File: src/rtl/multicycle_control.sv
// Main control FSM for the multicycle RISC_PROC datapath: sequences FETCH/DECODE/EXEC/MEM/WB,
// drives datapath enables and ALU op codes, and counts retired instructions.
module multicycle_control (
  input  logic        clk,
  input  logic        rst_n,
  input  logic [3:0]  opcode,
  input  logic        memReady,
  input  logic        zero,
  output logic [2:0]  aluOp,
  output logic        aluSrcA,
  output logic [1:0]  aluSrcB,
  output logic        pcWrite,
  output logic [1:0]  pcSrc,
  output logic        irWrite,
  output logic        memRead,
  output logic        memWrite,
  output logic        iOrD,
  output logic        regWrite,
  output logic        memToReg,
  output logic        halted,
  output logic        illegalOp,
  output logic [15:0] retired
);

  typedef enum logic [2:0] {
    S_FETCH  = 3'd0,
    S_DECODE = 3'd1,
    S_EXEC   = 3'd2,
    S_MEM    = 3'd3,
    S_WB     = 3'd4,
    S_HALT   = 3'd5
  } state_t;

  localparam logic [3:0] OP_RTYPE = 4'h0;
  localparam logic [3:0] OP_SHIFT = 4'h1;
  localparam logic [3:0] OP_ADDI  = 4'h2;
  localparam logic [3:0] OP_LW    = 4'h3;
  localparam logic [3:0] OP_SW    = 4'h4;
  localparam logic [3:0] OP_BEQ   = 4'h5;
  localparam logic [3:0] OP_LI    = 4'h6;
  localparam logic [3:0] OP_JMP   = 4'h7;
  localparam logic [3:0] OP_HALT  = 4'hF;

  state_t      state;
  state_t      next_state;
  logic [3:0]  op_reg;
  logic [15:0] retired_cnt;
  logic        retire;
  logic        ready;

  // Opcodes that continue from DECODE into EXEC.
  function automatic logic goes_to_exec(input logic [3:0] op);
    case (op)
      OP_RTYPE, OP_SHIFT, OP_ADDI, OP_LW,
      OP_SW, OP_BEQ, OP_LI:              goes_to_exec = 1'b1;
      default:                           goes_to_exec = 1'b0;
    endcase
  endfunction

  // Masking with rst_n keeps the outputs at the FETCH/not-ready decode while reset is held.
  assign ready   = memReady & rst_n;
  assign retired = retired_cnt;

  // State register.
  always_ff @(posedge clk or negedge rst_n) begin
    if (!rst_n) begin
      state <= S_FETCH;
    end else begin
      state <= next_state;
    end
  end

  // Instruction opcode capture on the completing fetch cycle.
  always_ff @(posedge clk or negedge rst_n) begin
    if (!rst_n) begin
      op_reg <= 4'h0;
    end else if ((state == S_FETCH) && ready) begin
      op_reg <= opcode;
    end else begin
      op_reg <= op_reg;
    end
  end

  // Retired-instruction counter, wraps naturally at 16 bits.
  always_ff @(posedge clk or negedge rst_n) begin
    if (!rst_n) begin
      retired_cnt <= 16'h0000;
    end else if (retire) begin
      retired_cnt <= retired_cnt + 16'h0001;
    end else begin
      retired_cnt <= retired_cnt;
    end
  end

  // Next-state, retire and datapath-control decode.
  always_comb begin
    next_state = state;
    retire     = 1'b0;
    aluOp      = 3'd0;
    aluSrcA    = 1'b0;
    aluSrcB    = 2'd0;
    pcWrite    = 1'b0;
    pcSrc      = 2'd0;
    irWrite    = 1'b0;
    memRead    = 1'b0;
    memWrite   = 1'b0;
    iOrD       = 1'b0;
    regWrite   = 1'b0;
    memToReg   = 1'b0;
    halted     = 1'b0;
    illegalOp  = 1'b0;

    case (state)
      S_FETCH: begin
        memRead = 1'b1;
        aluSrcB = 2'd1;
        if (ready) begin
          irWrite    = 1'b1;
          pcWrite    = 1'b1;
          next_state = S_DECODE;
        end else begin
          next_state = S_FETCH;
        end
      end

      S_DECODE: begin
        // PC + immediate is precomputed here as the branch target.
        aluSrcB = 2'd2;
        if (op_reg == OP_JMP) begin
          pcWrite    = 1'b1;
          pcSrc      = 2'd2;
          retire     = 1'b1;
          next_state = S_FETCH;
        end else if (op_reg == OP_HALT) begin
          retire     = 1'b1;
          next_state = S_HALT;
        end else if (goes_to_exec(op_reg)) begin
          next_state = S_EXEC;
        end else begin
          illegalOp  = 1'b1;
          next_state = S_FETCH;
        end
      end

      S_EXEC: begin
        aluSrcA = 1'b1;
        case (op_reg)
          OP_RTYPE: begin
            aluOp      = 3'd2;
            next_state = S_WB;
          end
          OP_SHIFT: begin
            aluOp      = 3'd3;
            next_state = S_WB;
          end
          OP_ADDI: begin
            aluSrcB    = 2'd2;
            next_state = S_WB;
          end
          OP_LW, OP_SW: begin
            aluSrcB    = 2'd2;
            next_state = S_MEM;
          end
          OP_LI: begin
            aluOp      = 3'd4;
            aluSrcB    = 2'd2;
            next_state = S_WB;
          end
          OP_BEQ: begin
            aluOp      = 3'd1;
            pcSrc      = 2'd1;
            pcWrite    = zero;
            retire     = 1'b1;
            next_state = S_FETCH;
          end
          default: begin
            next_state = S_FETCH;
          end
        endcase
      end

      S_MEM: begin
        iOrD = 1'b1;
        if (op_reg == OP_LW) begin
          memRead = 1'b1;
        end else begin
          memWrite = 1'b1;
        end
        if (ready) begin
          if (op_reg == OP_LW) begin
            next_state = S_WB;
          end else begin
            retire     = 1'b1;
            next_state = S_FETCH;
          end
        end else begin
          next_state = S_MEM;
        end
      end

      S_WB: begin
        regWrite   = 1'b1;
        memToReg   = (op_reg == OP_LW);
        retire     = 1'b1;
        next_state = S_FETCH;
      end

      S_HALT: begin
        halted     = 1'b1;
        next_state = S_HALT;
      end

      default: begin
        next_state = S_FETCH;
      end
    endcase
  end

endmodule

File: config.mk
export PLATFORM = ihp-sg13g2
export DESIGN_NAME = multicycle_control
export DESIGN_NICKNAME = d
export VERILOG_FILES = /design/src/rtl/multicycle_control.sv
export SDC_FILE = /design/constraint.sdc
export NUM_CORES = 1
export LEC_CHECK = 0
export ABC_AREA = 1
export CAP_MARGIN = 15
export CORE_UTILIZATION = 48
export CTS_CLUSTER_DIAMETER = 200
export DETAILED_ROUTE_END_ITERATION = 12
export DONT_BUFFER_PORTS = 1
export PLACE_DENSITY = 0.65
export SLEW_MARGIN = 20
export SYNTH_ARGS = -nofsm -noshare
export SYNTH_HDL_FRONTEND = slang
export SYNTH_SLANG_ARGS = --single-unit
File: constraint.sdc
create_clock -name clk -period 2.9 [get_ports clk]
set_input_delay 0.29 -clock clk [delete_from_list [all_inputs] [get_ports clk]]
set_output_delay 0.29 -clock clk [all_outputs]
set_load 0.03 [all_outputs]
# Word-level counts from Yosys, hierarchy flattened
# Cells that the tools add are included.
[word_totals]
reg_bits = 23
input_bits = 8
output_inout_bits = 33
word_cells = 67
[classes]
add_sub_neg = 1
eq_ne = 13
muxes = 42
bitwise = 1
n_reduce_logical = 7
[op_table]
columns = ["cell", "count"]
rows = [
  ["1-bit two-way mux", 26],
  ["16-bit by 1-bit adder with 16-bit output, second input constant", 1],
  ["4-bit by 3-bit equality test with 1-bit output, second input constant", 4],
  ["3-bit two-way mux", 5],
  ["3-bit one-hot mux with 5 select lines", 1],
  ["3-bit one-hot mux with 4 select lines", 1],
  ["4-bit by 2-bit equality test with 1-bit output, second input constant", 2],
  ["4-bit OR reduction", 2],
  ["7-bit OR reduction", 1],
  ["3-bit by 2-bit equality test with 1-bit output, second input constant", 2],
  ["3-bit equality test, second input constant", 2],
  ["2-bit two-way mux", 3],
  ["2-bit one-hot mux with 3 select lines", 1],
  ["3-bit one-hot mux with 2 select lines", 1],
  ["4-bit by 1-bit equality test with 1-bit output, second input constant", 1],
  ["4-bit equality test, second input constant", 1],
  ["4-bit logical NOT", 1],
  ["1-bit one-hot mux with 4 select lines", 1],
  ["2-bit one-hot mux with 2 select lines", 1],
  ["3-bit by 1-bit equality test with 1-bit output, second input constant", 1],
  ["3-bit logical NOT", 1],
  ["1-bit one-hot mux with 3 select lines", 1],
  ["1-bit one-hot mux with 2 select lines", 1],
  ["2-bit OR reduction", 1],
  ["other kinds (2)", 2],
]

# Longest topological paths before layout
# Gate-level depths: netlist of the first run.
[depth]
word_depth = 10
depth_mapped = 11
depth_no_buf = 11

# Worst setup path after synthesis of the first run
# No wires, ideal clock.
[synth_path]
path_type = "reg2out"
start = "register state[1]"
end = "output port pcWrite"
t_arrival_ps = 1349
t_required_ps = 2610
slack_ps = 1261
stages_incl_launch_ff = 6
n_path_buf = 0
path_cell_list = "dfrbpq_1 > nor3_1 > inv_1 > nor2_1 > a21oi_1 > nand2b_1"
[synth_between]
elab_chain_len = 2
word_cells_on_any_way = 4
classes_between = "eq/ne (2); mux (1); reduce/logical (1)"
[synth_rtl]
columns = ["item", "line_no", "text"]
rows = [
  ["start: declaration", "44", "state_t state;"],
  ["start signal: assignment", "69", "state <= next_state;"],
  ["3-bit by 2-bit equality test with 1-bit output (tied with other cells)", "113", "case (state)"],
  ["1-bit one-hot mux with 3 select lines (*)", "113", ""],
  ["end: declaration", "12", "output logic pcWrite,"],
]
# Every way passes the cells marked *; elsewhere a longest branch is shown, timed or not.

# Worst setup path in the final report of the first run
# Same ends and word-level chain as after synthesis.

==> results of run 1 <==
==> area by class of cell <==
cell class | count | area share (%)
Sequential cell | 23 | 50.99
Timing Repair Buffer | 1 | 0.3284
Multi-Input combinational cell | 93 | 41.22
Inverter | 19 | 5.172
Clock buffer | 5 | 2.053
Clock inverter | 1 | 0.2463
==> metal layers <==
layer	vias up	share of wire (%)	GRT usage (%)
Metal3	4	43	7.845
Metal5	-	0	0
Metal2	388	57	13.31
Metal1	472	-	-
Metal4	0	0.41	0
==> worst min path at each step <==
stage                  endpoint  cells after the start  slack (ps)      start
floorplan              state[1]                      1         300  op_reg[3]
global placement       state[1]                      1         320  op_reg[3]
finish              retired[12]                      0         180      rst_n
detailed placement     state[1]                      1         320  op_reg[3]
CTS                   op_reg[3]                      2         180  opcode[3]
global route          op_reg[3]                      2         160  opcode[3]
==> power by group through the flow <==
stage	logic [mW]	registers [mW]	clock network, mW
finish	0.215	0.624	0.0989
global route	0.238	0.633	0.112
CTS	0.217	0.626	0.102
detailed placement	0.215	0.634	0
global placement	0.214	0.633	0
floorplan	0.183	0.616	0
==> per-stage QoR <==
| stage | utilization (%) | hold slack (ps) | worst slack (ps) | total power [mW] |
|---|---|---|---|---|
| floorplan | - | 296.1 | 1261 | 0.7990 |
| global placement | 50.72 | 319.7 | 1240 | 0.8469 |
| detailed placement | 50.72 | 320.1 | 1148 | 0.8497 |
| CTS | 51.92 | 178.7 | 1026 | 0.9453 |
| global route | 51.92 | 157.3 | 903.1 | 0.9825 |
| finish | 51.92 | 180.6 | 1033 | 0.9373 |
==> synth_stat cells <==
library cell | instances | area [um2]
inv_1 | 17 | 92.53
nor3_2 | 3 | 48.99
nand2_2 | 3 | 32.66
dfrbpq_1 | 23 | 1127
and3_1 | 1 | 12.70
inv_4 | 2 | 21.77
xor2_1 | 5 | 72.58
o21ai_1 | 6 | 54.43
mux2_1 | 1 | 18.14
nor3_1 | 4 | 36.29
nand4_1 | 5 | 54.43
nor2b_2 | 2 | 25.40
nor2b_1 | 4 | 36.29
a21o_1 | 1 | 12.70
nand3_1 | 11 | 99.79
and2_1 | 1 | 9.072
nand3b_1 | 1 | 12.70
nor2_2 | 1 | 10.89
nand2b_1 | 2 | 18.14
xnor2_1 | 5 | 72.58
a21oi_1 | 8 | 72.58
nand2_1 | 14 | 101.6
nor2_1 | 15 | 108.9
==> cell families after synthesis <==
| family | count (synthesis) | share of synthesized area (%) |
|---|---|---|
| flip-flops | 23 | 52.36 |
| buffers and inverters | 19 | 5.312 |
| AND/OR/NAND/NOR | 67 | 28.25 |
| multiplexers | 1 | 0.8432 |
| XOR/XNOR | 10 | 6.745 |
| AO/OA/AOI/OAI | 15 | 6.492 |
==> worst register-to-register path: cells and delay by family (launching register included) <==
kind / cells / stage delay, ps
and+or+nand+nor: 10 / 1330
DFF: 1 / 260
buffers and inverters: 1 / 50
==> metrics, run 1 <==
Crit path max-delay family simple AND/OR/NAND/NOR gates; Placed Area 0.002159 mm2; Comb pwr share between 20 and 25%; largest net degree at the start of global routing 26; Switching Share 32.67%; DRT Pass-1 Iters 3; Critical R2R Launch state[1]; Post-Route Skew 8.258 ps; final period utilization 64.39%; Non-Filler Instances 142; port buffer count 0; max-fanout violation count 0; r2r worst-path depth 11; Die W 102.0 um; gpl congestion 0.4876; Worst EP arrival 1580 ps; unrepaired setup endpoints after global routing no; critical path type flip-flop to output port; H-tree Lvls 2; Storage cell area 0.001127 mm2; sequential share of the synthesized area 52.36%; Layout area overhead 2.698%; Cell Pwr Density 424.1 mW/mm2; vias in the first global route 850; DR WL/cell 25.67 um; CP endpoint pcWrite; Metal2 Routed Length 2.070 mm; num ports 41; final instance area about 0.0022 mm2; status completed; # DRC 0; Net Switching roughly 0.31 mW; Slew @ Worst Pin 556.2 ps; Tapcells 0; clock buffer depth 2; Worst path slowest cell nor3_2; instance count on the critical path 8; Post-CTS Setup Bufs 0; Vias 864; worst path required time 2610 ps; flops & latches, synth 23; Site Rows 17; initial antenna violation count 0; # fillers 253; Slew HR between 70% and 80%; root buf cell buf_2; Pins Over Slew Limit 0; Multi-input gate area 910.8 um2; most common cell after layout, fill and taps aside dfrbpq_1; post-synth net total 143; cell area after synthesis 0.002152 mm2; die area between 0.01 and 0.015 mm2; n_diodes 0; Internal Dissipation 0.6309 mW; Critical Path, Cell by Cell inv_4 -> nor3_2 -> nand2_2 -> nor2_2 -> nand2_2 -> inv_1 -> a21oi_1 -> nand2b_1; Setup crit end kind output port; critical path startpoint state[1]; syn_area_per_cell between 15 and 20 um2; final antenna-violating net count 0; share of cells above drive strength 1 11.27%; CTS tree done; Final Hold Fails 0; fmax approximately 540 MHz; Hold/Removal Path Class primary input to async pin; Placed Cells 136; worst vdd ir 1.860 mV; CP most frequent cell nand2_2; overflow left after global routing 0; library cells used by synthesis 23; detailed placement HPWL 2.909 mm; Reg clk slew, reported paths 70 ps; Static Leak 134.0 nW; sequential cell fraction of total power 66.5%; CTS hold repair buffers 0; endpoint of the worst register-to-register path retired[15]; die span in y 102.0 um; clk sink count 23; clock power share 10.6%; DRT iter0 DRCs 52; Worst Setup Start Kind flip-flop; nets between 150 and 200; max reg flops 16; most frequent cells in the layout 23 x dfrbpq_1, 18 x inv_1, 15 x nor2_1; Vias/cell just over 6; synth warn 1; worst skew pair latency 200 ps; minimum clock period 1867 ps; Gate Count Post-Synth 135; first-pass GRT wire length 5.659 mm; effective utilization at floorplan 50.55%; Final setup viols 0; Core Box Area around 0.0043 mm2; Critical Path Fanout Max 5; CP bufs+invs 2; flop2flop setup slack 1160 ps; post-cts resize count 0; Worst path max stage delay 280 ps; Routed WL roughly 3.6 mm; max_cap viols 0; gr usage total about 5.1%; DR WL Metal3 1.559 mm; CTS buffer count 5; Sum Neg Setup Slack 0 ps; Metal4 WL about 15 um
No activity file was read; power rests on OpenSTA's default activity.
==> inputs of run 2 (changes only) <==
Settings changed: PLACE_DENSITY 0.65 to 0.68.
Clock period 2.9 ns to 1.7 ns, I/O delays scaled along.
==> metrics, run 2 (synthesis results as in run 1) <==
status completed; Placed Area roughly 0.0022 mm2; Routed WL 3.837 mm; final antenna-violating net count 0; Site Rows 17; port buffer count 0; overall power 1.621 mW; critical path type flip-flop to output port; die area 0.01039 mm2; Final Hold Fails 0; Post-CTS Setup Bufs 0; DRT iter0 DRCs 24; Post-Route Skew 7.115 ps; max_cap viols 0; Die W 102.0 um; share of cells above drive strength 1 between 10% and 20%; n_diodes 0; Vias/cell 6.181; final period utilization a little under nine tenths; max reg flops 16; Core Box Area 0.004257 mm2; Critical R2R Launch retired[2]; Worst EP arrival 1280 ps; vias in the first global route 899; Non-Filler Instances 149; CTS hold repair buffers 0; Cell Pwr Density 717.2 mW/mm2; Tapcells 0; final instance area 0.002261 mm2; H-tree Lvls 2; gr usage total 5.221%; initial antenna violation count 0; unrepaired setup endpoints after global routing no; Placed Cells 143; Static Leak about 130 nW; worst skew pair latency ~190 ps; Vias 921; nets 158; post-cts resize count 0; worst path required time 1530 ps; Critical Path Fanout Max 5; # DRC 0; flop2flop setup slack 270 ps; overflow left after global routing 0; first-pass GRT wire length 5.976 mm; Final setup viols 0; num ports between 40 and 50; clk sink count 23; most frequent cells in the layout 23 x dfrbpq_1, 18 x inv_1, 15 x nor2_1; Layout area overhead 5.059%; r2r worst-path depth 9; CTS buffer count 5; Slew @ Worst Pin 343.2 ps; Hold/Removal Path Class primary input to async pin; gpl congestion 0.4867; DR WL/cell between 20 and 30 um; Pins Over Slew Limit 0; fmax ~690 MHz; effective utilization at floorplan 50.55%; largest net degree at the start of global routing 26; Worst Setup Start Kind flip-flop; DRT Pass-1 Iters 4; max-fanout violation count 0; CTS tree done; Sum Neg Setup Slack 0 ps; Slew HR between 80% and 90%; endpoint of the worst register-to-register path retired[15]; Setup crit end kind output port; root buf cell buf_2; worst vdd ir 4.920 mV; detailed placement HPWL around 3.1 mm; minimum clock period 1454 ps; die span in y approximately 100 um; most common cell after layout, fill and taps aside dfrbpq_1; Reg clk slew, reported paths 70 ps; clock buffer depth 2
==> run 2: metrics by stage <==
step           setup slack [ps]  util, %  hold WS, ps
2_1_floorplan             180.7        -        267.0
3_3_place_gp              321.8    51.92        276.5
3_5_place_dp              260.3    51.92        275.9
4_1_cts                   213.7    53.11        63.47
5_1_grt                   111.0    53.11        42.92
6_report                  246.3    53.11        67.77
==> run 2: cell type report <==
| class | count | area [um2] |
|---|---|---|
| sequential | 23 | 1127 |
| timing repair buffer | 8 | 58.06 |
| fill | 254 | 1996 |
| inverter | 19 | 114.3 |
| multi-input combinational | 93 | 910.8 |
| clock buffer | 5 | 45.36 |
| clock inverter | 1 | 5.443 |
==> run 2: worst max-delay path by stage <==
stage          cells past startpoint          end       start
3_5_place_dp                       9  retired[15]  retired[2]
6_report                           5     aluOp[2]    state[1]
5_1_grt                            9  retired[15]    state[1]
3_3_place_gp                       9   retired[9]    state[1]
4_1_cts                            5     aluOp[2]    state[1]
2_1_floorplan                      5      pcWrite    state[1]
==> run 2: per-layer routing <==
layer / GRT usage [%] / wire [um] / part of all wire (%) / vias up
Metal1: - / - / - / 486
Metal2: 14.52 / 2205 / 57 / 419
Metal3: 7.366 / 1564 / 41 / 16
Metal4: 0 / 67 / 1.7 / 0
Metal5: 0 / 0 / 0 / -
==> run 2: where the power goes <==
part / internal (mW) / total, mW / switching [mW]
logic: 0.121 / 0.408 / 0.287
clock network: 0.0608 / 0.171 / 0.111
registers: 0.905 / 1.04 / 0.137
total: 1.09 / 1.62 / 0.535
==> run 2: worst max-delay path: stages, from the launching register on <==
cell      delay, ps
dfrbpq_1        270
inv_4            50
nor3_2          100
buf_1           200
nand4_1         180
nor2_1          280
==> inputs of run 3 (changes only) <==
--- a/config.mk
+++ b/config.mk
@@ -13,5 +13,4 @@
 export DONT_BUFFER_PORTS = 1
 export PLACE_DENSITY = 0.68
-export SLEW_MARGIN = 20
 export SYNTH_ARGS = -nofsm -noshare
 export SYNTH_HDL_FRONTEND = slang
==> constraint.sdc (replaced) <==
create_clock -name clk -period 1.7 [get_ports clk]
set_input_delay 0.255 -clock clk [delete_from_list [all_inputs] [get_ports clk]]
set_output_delay 0.255 -clock clk [all_outputs]
set_load 0.03 [all_outputs]
==> metrics, run 3 (synthesis results as in run 1) <==
clk sink count 23; worst vdd ir 4.836 mV; Post-CTS Setup Bufs 0; # DRC 0; Worst path max stage delay 290 ps; Switching Share 32.92%; DR WL/cell ~26 um; initial antenna violation count 0; Vias 901; max-fanout violation count 0; DRT iter0 DRCs 34; max_cap viols 0; Layout area overhead 4.722%; unrepaired setup endpoints after global routing no; Static Leak 133.1 nW; gpl congestion 0.4866; Critical Path, Cell by Cell inv_4 -> nor3_2 -> buf_1 -> nand4_1 -> nor2_1; most frequent cells in the layout 23 x dfrbpq_1, 18 x inv_1, 15 x nor2_1; DRT Pass-1 Iters 4; Critical Path Fanout Max 5; Internal Dissipation 1.086 mW; worst path required time 1440 ps; Final setup viols 0; Die W 102.0 um; Placed Area roughly 0.0022 mm2; Post-Route Skew 10.67 ps; Sum Neg Setup Slack 0 ps; vias in the first global route 899; clock buffer depth 2; Cell Pwr Density 718.7 mW/mm2; post-cts resize count 0; critical path type flip-flop to output port; Core Box Area between 0.004 and 0.005 mm2; sequential cell fraction of total power between 60% and 70%; Placed Cells roughly 140; final period utilization 90.34%; effective utilization at floorplan 50.55%; Pins Over Slew Limit 0; port buffer count 0; overall power 1.620 mW; share of cells above drive strength 1 10.81%; n_diodes 0; root buf cell buf_2; status completed; first-pass GRT wire length roughly 5.9 mm; Setup crit end kind output port; Slew @ Worst Pin roughly 530 ps; Worst Setup Start Kind flip-flop; Tapcells 0; Final Hold Fails 0; die area about 0.010 mm2; clock power share 10.6%; post-route core utilization 52.94%; detailed placement HPWL ~3 mm; Comb pwr share roughly a quarter; H-tree Lvls 2; Routed WL 3.814 mm; Site Rows 17; Hold/Removal Path Class primary input to async pin; minimum clock period roughly 1500 ps; Vias/cell 6.088; num ports 41; CTS hold repair buffers 0; most common cell after layout, fill and taps aside dfrbpq_1; Reg clk slew, reported paths 70 ps; overflow left after global routing 0; final instance area 0.002253 mm2; max reg flops 16; largest net degree at the start of global routing 26; Net Switching roughly 0.53 mW; gr usage total between 5 and 6%; CTS buffer count 5; Non-Filler Instances 148; die span in y 102.0 um; final antenna-violating net count 0; Worst path slowest cell nor2_1; Worst EP arrival 1280 ps; Slew HR 78.67%; CTS tree done; fmax around 650 MHz; nets approximately 160; worst skew pair latency 200 ps
run 3: cell count changes in the layout (fill, tap and decap cells not counted):
| cell | delta |
|---|---|
| buf_1 | -1 |
run 3: path summary, 6_finish.rpt:
kind,startpoint,to,slack (ps),cells past startpoint
max in group asynchronous,rst_n,retired[9],1520,0
worst max register to register,state[1],retired[9],240,9
worst min-delay path,rst_n,op_reg[3],150,0
worst max-delay path,state[1],aluOp[2],160,5
min in group clk,opcode[3],op_reg[3],150,2
worst min register to register,op_reg[3],state[1],350,1
run 3: layout make-up:
type,instances,area [um2]
Inverter,19,114.3
Sequential cell,23,1127
Clock buffer,5,45.36
Timing Repair Buffer,7,50.80
Clock inverter,1,5.443
Fill cell,245,2003
Multi-Input combinational cell,93,910.8
run 3: power groups by stage:
stage               Sequential (mW)  Combinational, mW  Clock, mW
floorplan                      1.05              0.313          0
global placement               1.05              0.400          0
detailed placement             1.06              0.407          0
CTS                            1.04              0.410      0.180
global route                   1.05              0.453      0.200
finish                         1.04              0.407      0.172
run 3: through the flow:
stage	hold WS, ps	setup slack [ps]
4_1_cts	143.1	130.9
2_1_floorplan	296.1	95.66
3_5_place_dp	325.4	278.6
6_report	149.4	164.3
5_1_grt	126.4	32.56
3_3_place_gp	320.9	326.9
run 3: worst max-delay path: cells and delay by family (launching register included):
family | cells | cell delay (ps)
and+or+nand+nor | 3 | 580
DFF | 1 | 260
buffers and inverters | 2 | 240
run 3: metal layers:
metal | track usage, % | routed length (um) | up-vias
Metal5 | 0 | 6 | -
Metal3 | 7.640 | 1588 | 11
Metal1 | - | - | 482
Metal2 | 14.19 | 2203 | 406
Metal4 | 0 | 15 | 2
